[src/rtl/alu_muldiv_seq_pkg.sv]
`default_nettype none
// ============================================================================
// Module   : alu_muldiv_seq_pkg
// Purpose  : Opcode and FSM types plus opcode-decode helpers for the
//            iterative multiply/divide unit.
// Revision : 1.0 - initial release
// ============================================================================
package alu_muldiv_seq_pkg;

  localparam logic [3:0] MULDIV_OPT_BASE = 4'h8;

  typedef enum logic [3:0] {
    OPT_MUL   = 4'h8,
    OPT_MULH  = 4'h9,
    OPT_MULHU = 4'hA,
    OPT_DIV   = 4'hB,
    OPT_DIVU  = 4'hC,
    OPT_REM   = 4'hD,
    OPT_REMU  = 4'hE
  } muldiv_opt_e;

  typedef enum logic [1:0] {
    ST_IDLE = 2'd0,
    ST_CALC = 2'd1,
    ST_FIX  = 2'd2,
    ST_DONE = 2'd3
  } muldiv_state_e;

  // Opcode lies in the extended calc range 8..E
  function automatic logic fn_is_valid_opt(input logic [3:0] opt);
    return (opt >= MULDIV_OPT_BASE) && (opt <= OPT_REMU);
  endfunction

  // Divide family (quotient or remainder)
  function automatic logic fn_is_div(input logic [3:0] opt);
    return opt inside {OPT_DIV, OPT_DIVU, OPT_REM, OPT_REMU};
  endfunction

  // Ops whose operands are interpreted as two's complement
  function automatic logic fn_is_signed(input logic [3:0] opt);
    return opt inside {OPT_MULH, OPT_DIV, OPT_REM};
  endfunction

  // Divide ops returning the quotient (as opposed to the remainder)
  function automatic logic fn_is_quot(input logic [3:0] opt);
    return opt inside {OPT_DIV, OPT_DIVU};
  endfunction

endpackage
`default_nettype wire

[src/rtl/alu_muldiv_seq_core.sv]
`default_nettype none
// ============================================================================
// Module   : alu_muldiv_seq_core
// Purpose  : Per-cycle datapath: radix-2 shift-add multiply or restoring
//            divide, one bit per step, sharing one 2*XLEN accumulator.
//            Multiply: acc = {partial_hi, multiplier shifting out}.
//            Divide  : acc = {remainder, dividend shifting out / quotient in}.
// Revision : 1.0 - initial release
// ============================================================================
module alu_muldiv_seq_core #(
  parameter int XLEN = 32
) (
  input  logic              clk,
  input  logic              rst_n,
  input  logic              i_start,
  input  logic              i_step,
  input  logic              i_is_div,
  input  logic [XLEN-1:0]   i_a,
  input  logic [XLEN-1:0]   i_b,
  output logic [2*XLEN-1:0] o_acc
);

  logic [2*XLEN-1:0] r_acc;
  logic [XLEN-1:0]   r_b;
  logic              r_is_div;

  logic [XLEN-1:0]   w_hi;
  logic [XLEN-1:0]   w_lo;
  logic [XLEN:0]     w_sum;
  logic [XLEN:0]     w_trial;
  logic [XLEN:0]     w_diff;
  logic              w_borrow;
  logic [XLEN-1:0]   w_rem_nxt;

  assign w_hi = r_acc[2*XLEN-1:XLEN];
  assign w_lo = r_acc[XLEN-1:0];

  // Multiply step: add the multiplicand when the current multiplier bit is set
  assign w_sum = {1'b0, w_hi} + (w_lo[0] ? {1'b0, r_b} : {(XLEN+1){1'b0}});

  // Divide step: shift the next dividend bit into the remainder, trial subtract.
  // The remainder is always below the divisor, so the shifted value fits in
  // XLEN+1 bits and bit XLEN of the difference is a clean borrow flag.
  assign w_trial   = {w_hi, w_lo[XLEN-1]};
  assign w_diff    = w_trial - {1'b0, r_b};
  assign w_borrow  = w_diff[XLEN];
  assign w_rem_nxt = w_borrow ? w_trial[XLEN-1:0] : w_diff[XLEN-1:0];

  // Load operands on start, advance one bit per step
  always_ff @(posedge clk or negedge rst_n) begin
    if (!rst_n) begin
      r_acc    <= '0;
      r_b      <= '0;
      r_is_div <= 1'b0;
    end else if (i_start) begin
      r_acc    <= {{XLEN{1'b0}}, i_a};
      r_b      <= i_b;
      r_is_div <= i_is_div;
    end else if (i_step) begin
      if (r_is_div) begin
        r_acc <= {w_rem_nxt, w_lo[XLEN-2:0], ~w_borrow};
      end else begin
        r_acc <= {w_sum, w_lo[XLEN-1:1]};
      end
    end
  end

  assign o_acc = r_acc;

endmodule
`default_nettype wire

[src/rtl/alu_muldiv_seq.sv]
`default_nettype none
// ============================================================================
// Module   : alu_muldiv_seq
// Purpose  : Multi-cycle MUL/DIV/REM execute unit behind valid/ready.
//            Owns the FSM, handshake, fast-path decode and sign fix-up;
//            the iterative datapath lives in alu_muldiv_seq_core.
// Revision : 1.0 - initial release
// ============================================================================
module alu_muldiv_seq
  import alu_muldiv_seq_pkg::*;
#(
  parameter int XLEN  = 32,
  parameter int TAG_W = 5
) (
  input  logic             clk,
  input  logic             rst_n,
  input  logic             i_flush,
  input  logic             i_in_valid,
  output logic             o_in_ready,
  input  logic [3:0]       i_in_opt,
  input  logic [XLEN-1:0]  i_in_a,
  input  logic [XLEN-1:0]  i_in_b,
  input  logic [TAG_W-1:0] i_in_tag,
  output logic             o_out_valid,
  input  logic             i_out_ready,
  output logic [XLEN-1:0]  o_out_data,
  output logic [TAG_W-1:0] o_out_tag,
  output logic             o_busy
);

  localparam int              CNT_W      = $clog2(XLEN);
  localparam logic [CNT_W-1:0] C_CNT_LAST = CNT_W'(XLEN - 1);
  localparam logic [XLEN-1:0]  C_MIN      = {1'b1, {(XLEN-1){1'b0}}};
  localparam logic [XLEN-1:0]  C_ONES     = {XLEN{1'b1}};

  function automatic logic [XLEN-1:0] fn_neg(input logic [XLEN-1:0] v);
    return ~v + XLEN'(1);
  endfunction

  function automatic logic [XLEN-1:0] fn_abs(input logic [XLEN-1:0] v);
    return v[XLEN-1] ? fn_neg(v) : v;
  endfunction

  muldiv_state_e     r_state;
  logic [CNT_W-1:0]  r_cnt;
  logic [3:0]        r_opt;
  logic              r_sa;
  logic              r_sb;
  logic              r_out_valid;
  logic [XLEN-1:0]   r_out_data;
  logic [TAG_W-1:0]  r_out_tag;

  logic              w_accept;
  logic              w_opt_ok;
  logic              w_is_div;
  logic              w_signed;
  logic              w_b_zero;
  logic              w_ovf;
  logic              w_fast;
  logic              w_sa;
  logic              w_sb;
  logic [XLEN-1:0]   w_a_mag;
  logic [XLEN-1:0]   w_b_mag;
  logic [XLEN-1:0]   w_fast_data;
  logic [2*XLEN-1:0] w_acc;
  logic [2*XLEN-1:0] w_prod;
  logic [XLEN-1:0]   w_quot;
  logic [XLEN-1:0]   w_rem;
  logic [XLEN-1:0]   w_fix_data;

  // Flush blocks a same-cycle accept even when idle
  assign w_accept = i_in_valid & (r_state == ST_IDLE) & ~i_flush;

  assign w_opt_ok = fn_is_valid_opt(i_in_opt);
  assign w_is_div = w_opt_ok & fn_is_div(i_in_opt);
  assign w_signed = w_opt_ok & fn_is_signed(i_in_opt);
  assign w_b_zero = (i_in_b == '0);
  assign w_ovf    = w_signed & w_is_div & (i_in_a == C_MIN) & (i_in_b == C_ONES);
  assign w_fast   = ~w_opt_ok | (w_is_div & (w_b_zero | w_ovf));

  assign w_sa    = w_signed & i_in_a[XLEN-1];
  assign w_sb    = w_signed & i_in_b[XLEN-1];
  assign w_a_mag = w_signed ? fn_abs(i_in_a) : i_in_a;
  assign w_b_mag = w_signed ? fn_abs(i_in_b) : i_in_b;

  // Results that bypass the iterative path entirely
  always_comb begin
    w_fast_data = '0;
    if (w_is_div) begin
      if (w_b_zero) begin
        w_fast_data = fn_is_quot(i_in_opt) ? C_ONES : i_in_a;
      end else if (w_ovf) begin
        w_fast_data = fn_is_quot(i_in_opt) ? C_MIN : '0;
      end
    end
  end

  alu_muldiv_seq_core #(
    .XLEN (XLEN)
  ) u_core (
    .clk      (clk),
    .rst_n    (rst_n),
    .i_start  (w_accept & ~w_fast),
    .i_step   (r_state == ST_CALC),
    .i_is_div (w_is_div),
    .i_a      (w_a_mag),
    .i_b      (w_b_mag),
    .o_acc    (w_acc)
  );

  assign w_prod = (r_sa ^ r_sb) ? (~w_acc + (2*XLEN)'(1)) : w_acc;
  assign w_quot = w_acc[XLEN-1:0];
  assign w_rem  = w_acc[2*XLEN-1:XLEN];

  // Sign fix-up and half select of the raw magnitude result
  always_comb begin
    w_fix_data = '0;
    case (r_opt)
      OPT_MUL:            w_fix_data = w_prod[XLEN-1:0];
      OPT_MULH,
      OPT_MULHU:          w_fix_data = w_prod[2*XLEN-1:XLEN];
      OPT_DIV,
      OPT_DIVU:           w_fix_data = (r_sa ^ r_sb) ? fn_neg(w_quot) : w_quot;
      OPT_REM,
      OPT_REMU:           w_fix_data = r_sa ? fn_neg(w_rem) : w_rem;
      default:            w_fix_data = '0;
    endcase
  end

  // Control FSM with registered result and handshake outputs
  always_ff @(posedge clk or negedge rst_n) begin
    if (!rst_n) begin
      r_state     <= ST_IDLE;
      r_cnt       <= '0;
      r_opt       <= '0;
      r_sa        <= 1'b0;
      r_sb        <= 1'b0;
      r_out_valid <= 1'b0;
      r_out_data  <= '0;
      r_out_tag   <= '0;
    end else if (i_flush) begin
      r_state     <= ST_IDLE;
      r_out_valid <= 1'b0;
    end else begin
      case (r_state)
        ST_IDLE: begin
          if (w_accept) begin
            r_opt     <= i_in_opt;
            r_sa      <= w_sa;
            r_sb      <= w_sb;
            r_out_tag <= i_in_tag;
            r_cnt     <= '0;
            if (w_fast) begin
              r_out_data  <= w_fast_data;
              r_out_valid <= 1'b1;
              r_state     <= ST_DONE;
            end else begin
              r_state <= ST_CALC;
            end
          end
        end
        ST_CALC: begin
          r_cnt <= r_cnt + CNT_W'(1);
          if (r_cnt == C_CNT_LAST) begin
            r_state <= ST_FIX;
          end
        end
        ST_FIX: begin
          r_out_data  <= w_fix_data;
          r_out_valid <= 1'b1;
          r_state     <= ST_DONE;
        end
        ST_DONE: begin
          if (i_out_ready) begin
            r_out_valid <= 1'b0;
            r_state     <= ST_IDLE;
          end
        end
        default: r_state <= ST_IDLE;
      endcase
    end
  end

  assign o_in_ready  = (r_state == ST_IDLE);
  assign o_busy      = (r_state != ST_IDLE);
  assign o_out_valid = r_out_valid;
  assign o_out_data  = r_out_data;
  assign o_out_tag   = r_out_tag;

endmodule
`default_nettype wire

[config.mk]
export PLATFORM = asap7
export DESIGN_NAME = alu_muldiv_seq
export DESIGN_NICKNAME = d
export VERILOG_FILES = /design/src/rtl/alu_muldiv_seq_pkg.sv /design/src/rtl/alu_muldiv_seq_core.sv /design/src/rtl/alu_muldiv_seq.sv
export SDC_FILE = /design/constraint.sdc
export NUM_CORES = 1
export LEC_CHECK = 0
export ABC_CLOCK_PERIOD_IN_PS = 1211
export BUFFER_PORTS_ARGS = -buffer_cell BUFx2_ASAP7_75t_R
export CORE_ASPECT_RATIO = 1.1
export CORE_MARGIN = 1
export CORE_UTILIZATION = 55
export CORNER = WC
export DETAILED_ROUTE_END_ITERATION = 10
export PLACE_DENSITY = 0.84
export SLEW_MARGIN = 20
export SYNTH_ARGS = -nofsm -noshare
export SYNTH_HDL_FRONTEND = slang
export SYNTH_SLANG_ARGS = --single-unit
[constraint.sdc]
# times in ps, capacitances in fF
create_clock -name clk -period 1211 [get_ports clk]
set_input_delay 302.75 -clock clk [delete_from_list [all_inputs] [get_ports clk]]
set_output_delay 302.75 -clock clk [all_outputs]
set_load 5 [all_outputs]
* Yosys cells after proc, flatten, opt, wreduce, memory -nomap -nowiden *
Index checks and enable logic that the tools add are counted.

cells by class
  reductions and logical operators = 19
  add/sub/neg operators = 8
  multiplexer cells = 34
  equality and inequality tests = 24
  bitwise operators = 23
  order comparisons = 2

operators by type and width
  cell                                                                      count
  32-bit two-way mux                                                        15
  64-bit two-way mux                                                        4
  32-bit by 1-bit adder with 32-bit output (second input constant)          4
  32-bit NOT                                                                4
  32-bit one-hot mux with 4 select lines                                    1
  64-bit by 1-bit adder with 64-bit output (second input constant)          1
  32-bit equality test (second input constant)                              2
  64-bit NOT                                                                1
  32-bit one-hot mux with 2 select lines                                    1
  4-bit equality test (second input constant)                               12
  32-bit by 33-bit adder with 33-bit output                                 1
  33-bit by 32-bit subtractor with 33-bit output                            1
  32-bit zero test                                                          1
  1-bit bitwise AND                                                         11
  2-bit two-way mux                                                         5
  5-bit one-hot mux with 2 select lines                                     1
  2-bit nonzero test                                                        5
  3-bit AND reduction                                                       3
  2-bit one-hot mux with 4 select lines                                     1
  4-bit AND reduction                                                       2
  4-bit nonzero test                                                        2
  3-bit by 2-bit inequality test with 1-bit output (second input constant)  2
  3-bit inequality test (second input constant)                             2
  2-bit OR reduction                                                        3
  16 further kinds                                                          25

word-level totals
  input bits = 78
  output and inout bits = 40
  word-level logic and storage cells = 121
  flip-flop bits (word level) = 148

* Depth between registers and ports, before layout *
Gate-level depths: netlist of run 1.

  depth in word-level cells = 13
  gate-level depth with buffers = 19
  depth with buffers taken out = 12

* Hierarchy *
A second synthesis of run 1 with hierarchy kept.

second synthesis, totals
  cells, all modules = 2236
  area, all modules = 278.799 sq um

by module, submodules not included
  module               instances  area an instance (sq um)  cells an instance
  alu_muldiv_seq_core  1          168.574                   1333
  alu_muldiv_seq       1          110.225                   903

* Least setup slack after synthesis of run 1 *
No wires, ideal clock.

  kind = flip-flop to flip-flop
  start point = register u_core.r_acc[0] (netlist: u_core.o_acc[0])
  end point = register u_core.r_acc[61] (netlist: u_core.o_acc[61])
  cell stages (with the launch flop) = 20
  slack = 241.4 ps
  required time = 1177.7 ps
  data arrival time = 936.3 ps
  path buffers = 7
  cells stage by stage = DFFASRHQNx1 -> BUFx2 -> BUFx2 -> BUFx2 -> BUFx2 -> BUFx2 -> BUFx2 -> OR2x2 -> FAx1 -> INVx1 -> OR4x1 -> OA21x2 -> AO21x1 -> AOI21x1 -> AND4x1 -> OR3x1 -> OR4x1 -> OA21x2 -> AO32x1 -> BUFx2

between the ends
  word-level cells in the longest chain between the ends = 5

RTL lines
  what                                       line                       RTL
  start, declared                            alu_muldiv_seq_core.sv:23  logic [2*XLEN-1:0] r_acc;
  start signal, assigned                     alu_muldiv_seq_core.sv:56  r_acc <= {{XLEN{1'b0}}, i_a};
  start signal, assigned                     alu_muldiv_seq_core.sv:61  r_acc <= {w_rem_nxt, w_lo[XLEN-2:0], ~w_borrow};
  start signal, assigned                     alu_muldiv_seq_core.sv:63  r_acc <= {w_sum, w_lo[XLEN-1:1]};
  32-bit two-way mux                         alu_muldiv_seq_core.sv:39  assign w_sum = {1'b0, w_hi} + (w_lo[0] ? {1'b0, r_b} : {(XLEN+1){1'b0}});
  32-bit by 33-bit adder with 33-bit output  alu_muldiv_seq_core.sv:39
  64-bit two-way mux                         alu_muldiv_seq_core.sv:60  if (r_is_div) begin
  64-bit two-way mux                         alu_muldiv_seq_core.sv:59  end else if (i_step) begin
  64-bit two-way mux                         alu_muldiv_seq_core.sv:55  end else if (i_start) begin

No other way between the ends. The select of a mux whose other input is x is not followed.
A chain may end at the register's enable or synchronous reset.

* Worst setup path after layout of run 1 *
  start point = register u_core.r_acc[39] (netlist: u_core.o_acc[39])
  end point = register u_core.r_acc[58] (netlist: u_core.o_acc[58])

between the ends
  word-level cells in the longest chain between the ends = 5

RTL lines
  what                                            line                       RTL
  33-bit by 32-bit subtractor with 33-bit output  alu_muldiv_seq_core.sv:45  assign w_diff = w_trial - {1'b0, r_b};
  32-bit two-way mux                              alu_muldiv_seq_core.sv:47  assign w_rem_nxt = w_borrow ? w_trial[XLEN-1:0] : w_diff[XLEN-1:0];
  64-bit two-way mux *                            alu_muldiv_seq_core.sv:60
  64-bit two-way mux *                            alu_muldiv_seq_core.sv:59
  64-bit two-way mux *                            alu_muldiv_seq_core.sv:55

Mark *: on every way between the ends. The rest lies on a longest branch, timed or not. The select of a mux whose other input is x is not followed.

==> impl_metrics.toml, run 1 <==
[timing]
timing.final.setup_violations = 0
drv_slew = 0
rsz_0062_raised_after_global_routing = "false"
final_skew_ps = 11.1
timing_worst_slew_pin_value_ps = 255
slew_headroom = 0.204
finalHoldViolCount = 0
finalSetupTns_ps = 0
post-route-min-period_ps = 978
maxClockFrequency_mhz = 1020
final.hold.worst_slack_ps = 96.0
min_period_over_period = 0.808

[worst_hold_path]
timing.hold.worst.class = "flip-flop to flip-flop"
hold_path_depth = 1
hold_path_end = "r_cnt[3]$_DFFE_PN0P_"
hold_path_startpoint = "r_cnt[3]$_DFFE_PN0P_"

[layout]
antenna_cells = 0
finish.instance_area_um2 = 282
drive_gt1_frac = 0.418
design.final.nets = 2393
layout.core_utilization = 0.587
mostFrequentLayoutCells = "266 x AO21x1_ASAP7_75t_R, 221 x XNOR2x2_ASAP7_75t_R, 175 x OA21x2_ASAP7_75t_R"
syn_to_final_growth_pct = 5.89
layout_commonest_cell = "AO21x1_ASAP7_75t_R"

[route]
avgRoutedWirePerCell_um = 2.69
drt_first_iter_violations = 709
via_per_inst = 8.73
detail_route.wirelength_um = 6700
ant_nets = 0
route.vias.total = 21800
dr.pass1.iters = 5
post-route-drc-count = 0

[synth]
synth_cell_type_count = 43
ys.warnings.count = 1
synth-main-ff-cell = "DFFASRHQNx1_ASAP7_75t_R"
asyncSetResetFlopFracSynth = 1.00
syn_area_per_cell_um2 = 0.122
postSynthRegisterBits = 148
netlist_instances = 2182
ys_seq_area_frac = 0.210
post_synth_design_cell_area_um2 = 267

[clock_network]
cts_root_buffer = "BUFx8_ASAP7_75t_R"
htree_num_levels = 4
post-cts-setup-buffer-count = 0
cts_tree = "built"
max-clock-path-buffers = 2
cts_made_buffers = 17
cts_repair_resize_count = 0
clkSinkCount = 148
hold_fix_buffer_count_after_cts = 0
clk-insertion-delay-late_ps = 119
worst_setup_hold_path_clk_slew_ps = 19

[setup_path]
cp_data_required_time_ps = 1284
startpoint_type = "flip-flop"
crit_path_start = "u_core.o_acc[39]$_DFFE_PN0P_"
rr_worst_depth = 11
worst_r2r_startpoint = "u_core.o_acc[39]$_DFFE_PN0P_"
end_kind = "flip-flop"
critical_path.max_fanout = 35
critPathKind = "flip-flop to flip-flop"
r2r-end = "u_core.o_acc[58]$_DFFE_PN0P_"
regToRegSetupSlack_ps = 233
timing.critical_path.arrival_ps = 1052

[global_routing]
grt_overflow_total = 0
global_route.usage.total = 0.135
first_global_vias = 18900
grt_start_max_net_pins = 80
grt_first_pass_wirelength_um = 10100

[floorplan]
die_area_um2 = 577
die_width_um = 23.0
initial_utilization = 0.555
fp-row-count = 85
boundaryPins = 118
core-area_um2 = 481
dieHeight_um = 25.1

[power_and_ir_drop]
irDropWorstVdd_v = 0.00196
p_leak_nw = 3080
power_per_cell_area_mw_per_mm2 = 4330

[placed_design]
detailed_place_hpwl_um = 5090
finalWeightedCongestion = 0.655
postPlaceCellArea_um2 = 275
portbufs = 117

[flow_run]
drv_cap = 0

[status]
run_status = "completed"
## cells by family (layout without fill, tap and decap cells)
logic type	Yosys count	count (layout)	synth area share
AOI/OAI and AO/OA	740	740	0.307
and+or+nand+nor	646	646	0.220
buffers and inverters	330	326	0.0752
xor gates and xnor gates	277	277	0.167
DFF	148	148	0.210
adders and majority gates	40	40	0.0202
other	1	148	0.000164
## how the worst max path moves through the flow
stage / endpoint / slack, ps / cells past startpoint
final: u_core.o_acc[58]$_DFFE_PN0P_ / 233 / 11
after floorplan: u_core.o_acc[61]$_DFFE_PN0P_ / 241 / 19
after global routing: u_core.o_acc[49]$_DFFE_PN0P_ / 224 / 11
after CTS: o_out_data[7]$_DFFE_PN0P_ / 249 / 12
after global placement: o_out_data[13]$_DFFE_PN0P_ / 145 / 12
after detailed placement: o_out_data[13]$_DFFE_PN0P_ / 138 / 12
## synthesized netlist by cell type, types with 5 or more instances
cell	number	area share
AO22x1_ASAP7_75t_R	11	0.0054
AND2x2_ASAP7_75t_R	143	0.047
MAJx2_ASAP7_75t_R	38	0.019
OR3x1_ASAP7_75t_R	88	0.029
AND5x1_ASAP7_75t_R	21	0.0092
AO221x1_ASAP7_75t_R	32	0.017
XNOR2x2_ASAP7_75t_R	221	0.13
AND4x1_ASAP7_75t_R	49	0.019
BUFx2_ASAP7_75t_R	171	0.047
DFFASRHQNx1_ASAP7_75t_R	148	0.21
AO31x2_ASAP7_75t_R	7	0.0061
OA22x2_ASAP7_75t_R	6	0.0033
BUFx3_ASAP7_75t_R	9	0.0030
AO211x2_ASAP7_75t_R	6	0.0052
AO21x1_ASAP7_75t_R	266	0.087
INVx1_ASAP7_75t_R	147	0.024
NOR3x1_ASAP7_75t_R	5	0.0030
OA211x2_ASAP7_75t_R	59	0.026
AND3x1_ASAP7_75t_R	78	0.026
OA31x2_ASAP7_75t_R	5	0.0041
OR5x1_ASAP7_75t_R	7	0.0031
NOR2x1_ASAP7_75t_R	91	0.030
AOI21x1_ASAP7_75t_R	24	0.010
OA21x2_ASAP7_75t_R	175	0.067
AO32x1_ASAP7_75t_R	49	0.021
NAND2x1_ASAP7_75t_R	102	0.033
OR2x2_ASAP7_75t_R	41	0.013
OAI21x1_ASAP7_75t_R	41	0.018
XOR2x2_ASAP7_75t_R	56	0.034
AO222x2_ASAP7_75t_R	25	0.016
AOI22x1_ASAP7_75t_R	7	0.0038
OR4x1_ASAP7_75t_R	20	0.0077
AO33x2_ASAP7_75t_R	7	0.0038
OAI22x1_ASAP7_75t_R	12	0.0066
## power breakdown
group	internal, W	switching, W	total (W)
clock network	0.0000791	0.0000532	0.000132
registers	0.000170	0.0000932	0.000263
logic	0.000448	0.000377	0.000827
## routing by layer
layer | up-vias | routed length (um) | track usage | part of all wire
M1 | 7890 | - | - | -
M2 | 11900 | 2160 | 0.312 | 0.32
M3 | 1866 | 3350 | 0.281 | 0.50
M4 | 155 | 1030 | 0.0349 | 0.15
M5 | 5 | 151 | 0.0251 | 0.023
M6 | 3 | 4 | 0 | 0.00060
M7 | - | 4 | 0.000673 | 0.00060
## worst max-delay path: stages, from the launching register on
cell and delay [ps]:
DFFASRHQNx1_ASAP7_75t_R 165, INVx1_ASAP7_75t_R 106, AO22x1_ASAP7_75t_R 60, AO32x1_ASAP7_75t_R 54, AO33x2_ASAP7_75t_R 68, OA21x2_ASAP7_75t_R 47
OA21x2_ASAP7_75t_R 52, NOR3x1_ASAP7_75t_R 24, BUFx2_ASAP7_75t_R 121, NOR2x1_ASAP7_75t_R 120, OA211x2_ASAP7_75t_R 75, OAI22x1_ASAP7_75t_R 24
## metrics by stage
stage	instances	setup WS, ps	power, W
floorplan	2329	241	0.000983
CTS	2492	249	0.00121
finish	2495	233	0.00122
global route	2495	224	0.00126
global placement	2461	145	0.00106
detailed placement	2461	138	0.00107
## area by class of cell
type	count	area (um^2)
repair buffers	148	11.5
tie cells	148	6.47
well taps	170	4.96
fillers	2383	198
clock inverters	12	1.02
inverters	147	6.44
clock buffers	19	5.45
multi-input cells	1703	191
flip-flops and latches	148	56.1
## registers in the layout, indices dropped and copies added (netlist names)
signal and flops:
o_out_data 32, o_out_tag 5, o_out_valid 1, r_cnt 5, r_opt 4, r_sa 1, r_sb 1, r_state 2
u_core.o_acc 64, u_core.r_b 32, u_core.r_is_div 1
Power figures use the tool's default switching activity.
==> run 2, diff against run 1 <==
ABC_CLOCK_PERIOD_IN_PS = 935   (was 1211)
clock period = 935 ps   (was 1211 ps; I/O delays follow)
==> impl_metrics.toml, run 2 (same netlist as run 1, synthesis figures left out) <==
[clock_network]
cts_made_buffers = 17
htree_num_levels = 4
cts_root_buffer = "BUFx8_ASAP7_75t_R"
max-clock-path-buffers = 2
clk-insertion-delay-late_ps = 117
post-cts-setup-buffer-count = 0
clkSinkCount = 148
worst_setup_hold_path_clk_slew_ps = 20
hold_fix_buffer_count_after_cts = 0
cts_repair_resize_count = 0
cts_tree = "built"

[placed_design]
finalWeightedCongestion = 0.654
portbufs = 117
postPlaceCellArea_um2 = 280
dpl.cell_count = 2517
detailed_place_hpwl_um = 5360

[floorplan]
boundaryPins = 118
dieHeight_um = 25.1
initial_utilization = 0.555
fp-row-count = 85
die_area_um2 = 577
core-area_um2 = 481
die_width_um = 23.0

[timing]
rsz_0062_raised_after_global_routing = "false"
min_period_over_period = 0.952
finalHoldViolCount = 0
timing.final.setup_violations = 0
post-route-min-period_ps = 890
final_skew_ps = 9.51
timing_worst_slew_pin_value_ps = 252
drv_slew = 0
maxClockFrequency_mhz = 1120
finalSetupTns_ps = 0
slew_headroom = 0.212

[power_and_ir_drop]
power.switching_w = 0.000689
power_per_cell_area_mw_per_mm2 = 5610
netSwitchingFraction = 0.428
irDropWorstVdd_v = 0.00274
p_leak_nw = 3160
portion_of_total_power_attributed_to_sequential_cells = 0.197
pwr-share-clk = 0.113
combinationalPowerShare = 0.690
cell_internal_pwr_w = 0.000918

[layout]
finish.instance_area_um2 = 287
mostFrequentLayoutCells = "266 x AO21x1_ASAP7_75t_R, 221 x XNOR2x2_ASAP7_75t_R, 189 x BUFx2_ASAP7_75t_R"
layoutNonFillerInstCount = 2549
drive_gt1_frac = 0.432
design.final.nets = 2446
antenna_cells = 0
multi_input_comb_area_um2 = 191
seq_area_um2 = 56.1
syn_to_final_growth_pct = 7.62
number_of_flip_flops_under_the_largest_register_name = 64
layout.filler_cells = 2426
layout_commonest_cell = "AO21x1_ASAP7_75t_R"

[global_routing]
global_route.usage.total = 0.138
first_global_vias = 19400
grt_start_max_net_pins = 68
grt_first_pass_wirelength_um = 10300
grt_overflow_total = 0

[setup_path]
timing.critical_path.arrival_ps = 992
critical_path.cell_chain = "INVx1, OA211x2, OR3x1, AO33x2, OA21x2, OA21x2, NOR3x1, BUFx6f, BUFx6f, OA21x2, XNOR2x2, AO222x2"
critPathKind = "flip-flop to flip-flop"
cp_slowest_stage_delay_ps = 141
end_kind = "flip-flop"
critical-path-top-delay-family = "compound AO/OA/AOI/OAI gates"
critical_path.max_fanout = 13
startpoint_type = "flip-flop"
cp_slowest_cell = "DFFASRHQNx1_ASAP7_75t_R"
cpMostUsedCell = "OA21x2_ASAP7_75t_R"
critical_path_buffers_and_inverters = 3
cp_data_required_time_ps = 1037

[flow_run]
drv_cap = 0

[status]
run_status = "completed"

[route]
drt_first_iter_violations = 573
ant_nets = 0
route.vias.total = 22200
detail_route.wirelength_um = 6830
dr.pass1.iters = 4
avgRoutedWirePerCell_um = 2.68
via_per_inst = 8.72
post-route-drc-count = 0

[worst_hold_path]
timing.hold.worst.class = "flip-flop to flip-flop"
==> run 2: changes by cell type in the layout (fill, tap and decap cells not counted), sizes merged <==
cell / change
INV: -1
BUF: +54
CKINVDC: +1
==> run 2: stage by stage <==
step / hold slack [ps] / utilization / total power (W) / setup WS (ps)
finish: 97.2 / 0.597 / 0.00161 / 44.9
global route: 97.6 / 0.597 / 0.00166 / 37.1
CTS: 95.6 / 0.597 / 0.00159 / 64.9
detailed placement: 95.6 / 0.582 / 0.00141 / 9.59
global placement: 91.8 / 0.582 / 0.00139 / 11.7
floorplan: 88.2 / - / 0.00127 / 10.0
==> run 2: area by class of cell <==
class | instances | share of cell area
clock buffer | 20 | 0.0203
clock inverter | 12 | 0.00482
inverter | 147 | 0.0224
multi-input combinational | 1703 | 0.664
sequential | 148 | 0.195
tap | 170 | 0.0173
tie | 148 | 0.0225
timing repair buffer | 201 | 0.0535
==> run 2: worst paths after layout <==
path,start,end,slack (ps),cells after the start
setup / recovery,u_core.o_acc[35]$_DFFE_PN0P_,u_core.o_acc[46]$_DFFE_PN0P_,45,12
hold / removal,r_cnt[3]$_DFFE_PN0P_,r_cnt[3]$_DFFE_PN0P_,97,1
setup reg to reg,u_core.o_acc[35]$_DFFE_PN0P_,u_core.o_acc[46]$_DFFE_PN0P_,45,12
hold reg to reg,r_cnt[3]$_DFFE_PN0P_,r_cnt[3]$_DFFE_PN0P_,97,1
max in group asynchronous,rst_n,r_sb$_DFFE_PN0P_,598,2
min in group asynchronous,rst_n,o_out_data[2]$_DFFE_PN0P_,130,1
==> run 2: metal layers <==
layer  global-route usage  wire length, um
M2                  0.313             2160
M3                  0.288             3420
M4                 0.0400             1050
M5                 0.0299              181
M6                      0                0
M7                0.00115                6
==> run 2: power groups by stage <==
stage               clock (W)  combinational (W)  sequential [W]
floorplan                   0            0.00101        0.000264
detailed placement          0            0.00109        0.000316
global placement            0            0.00108        0.000314
global route         0.000188            0.00115        0.000321
finish               0.000182            0.00111        0.000317
CTS                  0.000183            0.00110        0.000314
==> run 3, diff against run 2 <==
CORE_UTILIZATION = 23   (was 55)
PLACE_DENSITY = 0.49   (was 0.84)
==> impl_metrics.toml, run 3 (same netlist as run 1, synthesis figures left out) <==
[timing]
rsz_0062_raised_after_global_routing = "false"
timing_worst_slew_pin_value_ps = 234
finalSetupTns_ps = 0
timing.final.setup_violations = 0
finalHoldViolCount = 0
final.hold.worst_slack_ps = 95.5
fin_ws_ps = 76.8
drv_slew = 0
min_period_over_period = 0.918
final_skew_ps = 14.9
post-route-min-period_ps = 858
slew_headroom = 0.267
maxClockFrequency_mhz = 1170

[global_routing]
grt_overflow_total = 0
grt_start_max_net_pins = 61
grt.m2_usage = 0.201
global_route.usage.total = 0.0754
first_global_vias = 18400
global_route.usage.m4 = 0.0215
top_usage_layer = "M2"
use_m3 = 0.137
grt_first_pass_wirelength_um = 11900

[layout]
layout_commonest_cell = "AO21x1_ASAP7_75t_R"
antenna_cells = 0
layoutNonFillerInstCount = 2728
layout.core_utilization = 0.256
drive_gt1_frac = 0.437
mostFrequentLayoutCells = "266 x AO21x1_ASAP7_75t_R, 221 x XNOR2x2_ASAP7_75t_R, 203 x BUFx2_ASAP7_75t_R"
design.final.nets = 2467
number_of_flip_flops_under_the_largest_register_name = 64
syn_to_final_growth_pct = 10.1

[worst_hold_path]
hold_path_startpoint = "r_cnt[3]$_DFFE_PN0P_"
hold_path_end = "r_cnt[3]$_DFFE_PN0P_"
timing.hold.worst.class = "flip-flop to flip-flop"
hold_path_depth = 1

[route]
dr.pass1.iters = 4
drt_first_iter_violations = 589
detail_route.wirelength_um = 8440
route.vias.total = 22200
post-route-drc-count = 0
avgRoutedWirePerCell_um = 3.09
ant_nets = 0
via_per_inst = 8.14

[clock_network]
cts_made_buffers = 17
post-cts-setup-buffer-count = 0
worst_setup_hold_path_clk_slew_ps = 22
clk-insertion-delay-late_ps = 128
cts_root_buffer = "BUFx8_ASAP7_75t_R"
htree_num_levels = 4
max-clock-path-buffers = 2
hold_fix_buffer_count_after_cts = 0
clkSinkCount = 148
cts_repair_resize_count = 0
cts_tree = "built"

[placed_design]
portbufs = 117
finalWeightedCongestion = 0.600
dpl.cell_count = 2696
placement.setup.worst_slack_ps = 4.17
detailed_place_hpwl_um = 6660

[setup_path]
r2r-end = "u_core.o_acc[41]$_DFFE_PN0P_"
critical_path.max_fanout = 21
end_kind = "flip-flop"
timing.critical_path.arrival_ps = 966
regToRegSetupSlack_ps = 77
worst_r2r_startpoint = "u_core.o_acc[35]$_DFFE_PN0P_"
cp_data_required_time_ps = 1043
startpoint_type = "flip-flop"
rr_worst_depth = 11
critPathKind = "flip-flop to flip-flop"

[power_and_ir_drop]
irDropWorstVdd_v = 0.00233
p_leak_nw = 3200
power_per_cell_area_mw_per_mm2 = 5580

[floorplan]
boundaryPins = 118
initial_utilization = 0.233
dieHeight_um = 37.7
die_area_mm2 = 0.00130
die_width_um = 34.5
core-area_mm2 = 0.00115
fp-row-count = 131

[status]
run_status = "completed"

[flow_run]
drv_cap = 0
## run 3: per-layer routing
layer,share of wire,wire (um)
M2,0.45,3840
M3,0.45,3760
M4,0.089,749
M5,0.011,92
M6,0.00012,1
M7,0,0
## run 3: worst max-delay path by stage
| stage | start | to | cells after the start |
|---|---|---|---|
| after floorplan | u_core.o_acc[0]$_DFFE_PN0P_ | u_core.o_acc[61]$_DFFE_PN0P_ | 19 |
| after global placement | i_in_b[4] | o_out_data[28]$_DFFE_PN0P_ | 12 |
| after detailed placement | i_in_b[4] | o_out_data[28]$_DFFE_PN0P_ | 12 |
| after CTS | u_core.o_acc[35]$_DFFE_PN0P_ | u_core.o_acc[41]$_DFFE_PN0P_ | 11 |
| after global routing | u_core.r_b[0]$_DFFE_PN0P_ | u_core.o_acc[36]$_DFFE_PN0P_ | 13 |
| final | u_core.o_acc[35]$_DFFE_PN0P_ | u_core.o_acc[41]$_DFFE_PN0P_ | 11 |
## run 3: report_power, final
group,leakage [nW],internal [W],switching (W),total [W]
sequential,354,0.000219,0.0000969,0.000317
clock,146,0.000108,0.0000784,0.000186
combinational,2700,0.000592,0.000541,0.00114
total,3200,0.000919,0.000716,0.00164
## run 3: cell type report
cell class	count	area [um^2]
clock inverter	14	1.88
clock buffer	18	5.51
tie	148	6.47
inverter	147	6.44
multi-input combinational	1703	191
timing repair buffer	222	17.1
tap	328	9.56
fill	5266	852
sequential	148	56.1
## run 3: metrics by stage
| step | area [um^2] | total power (W) |
|---|---|---|
| 2_1_floorplan | 273 | 0.00127 |
| 3_3_place_gp | 286 | 0.00144 |
| 3_5_place_dp | 286 | 0.00144 |
| 4_1_cts | 294 | 0.00163 |
| 5_1_grt | 294 | 0.00170 |
| 6_report | 294 | 0.00164 |
## run 3: critical path, stage by stage, from the launching register on
cell and delay [ps]:
DFFASRHQNx1_ASAP7_75t_R 145, XNOR2x2_ASAP7_75t_R 84, AND2x2_ASAP7_75t_R 33, OR3x1_ASAP7_75t_R 59, AO33x2_ASAP7_75t_R 73, OA21x2_ASAP7_75t_R 49
OA21x2_ASAP7_75t_R 52, NOR3x1_ASAP7_75t_R 62, BUFx2_ASAP7_75t_R 98, OA21x2_ASAP7_75t_R 58, XNOR2x2_ASAP7_75t_R 55, AO222x2_ASAP7_75t_R 60
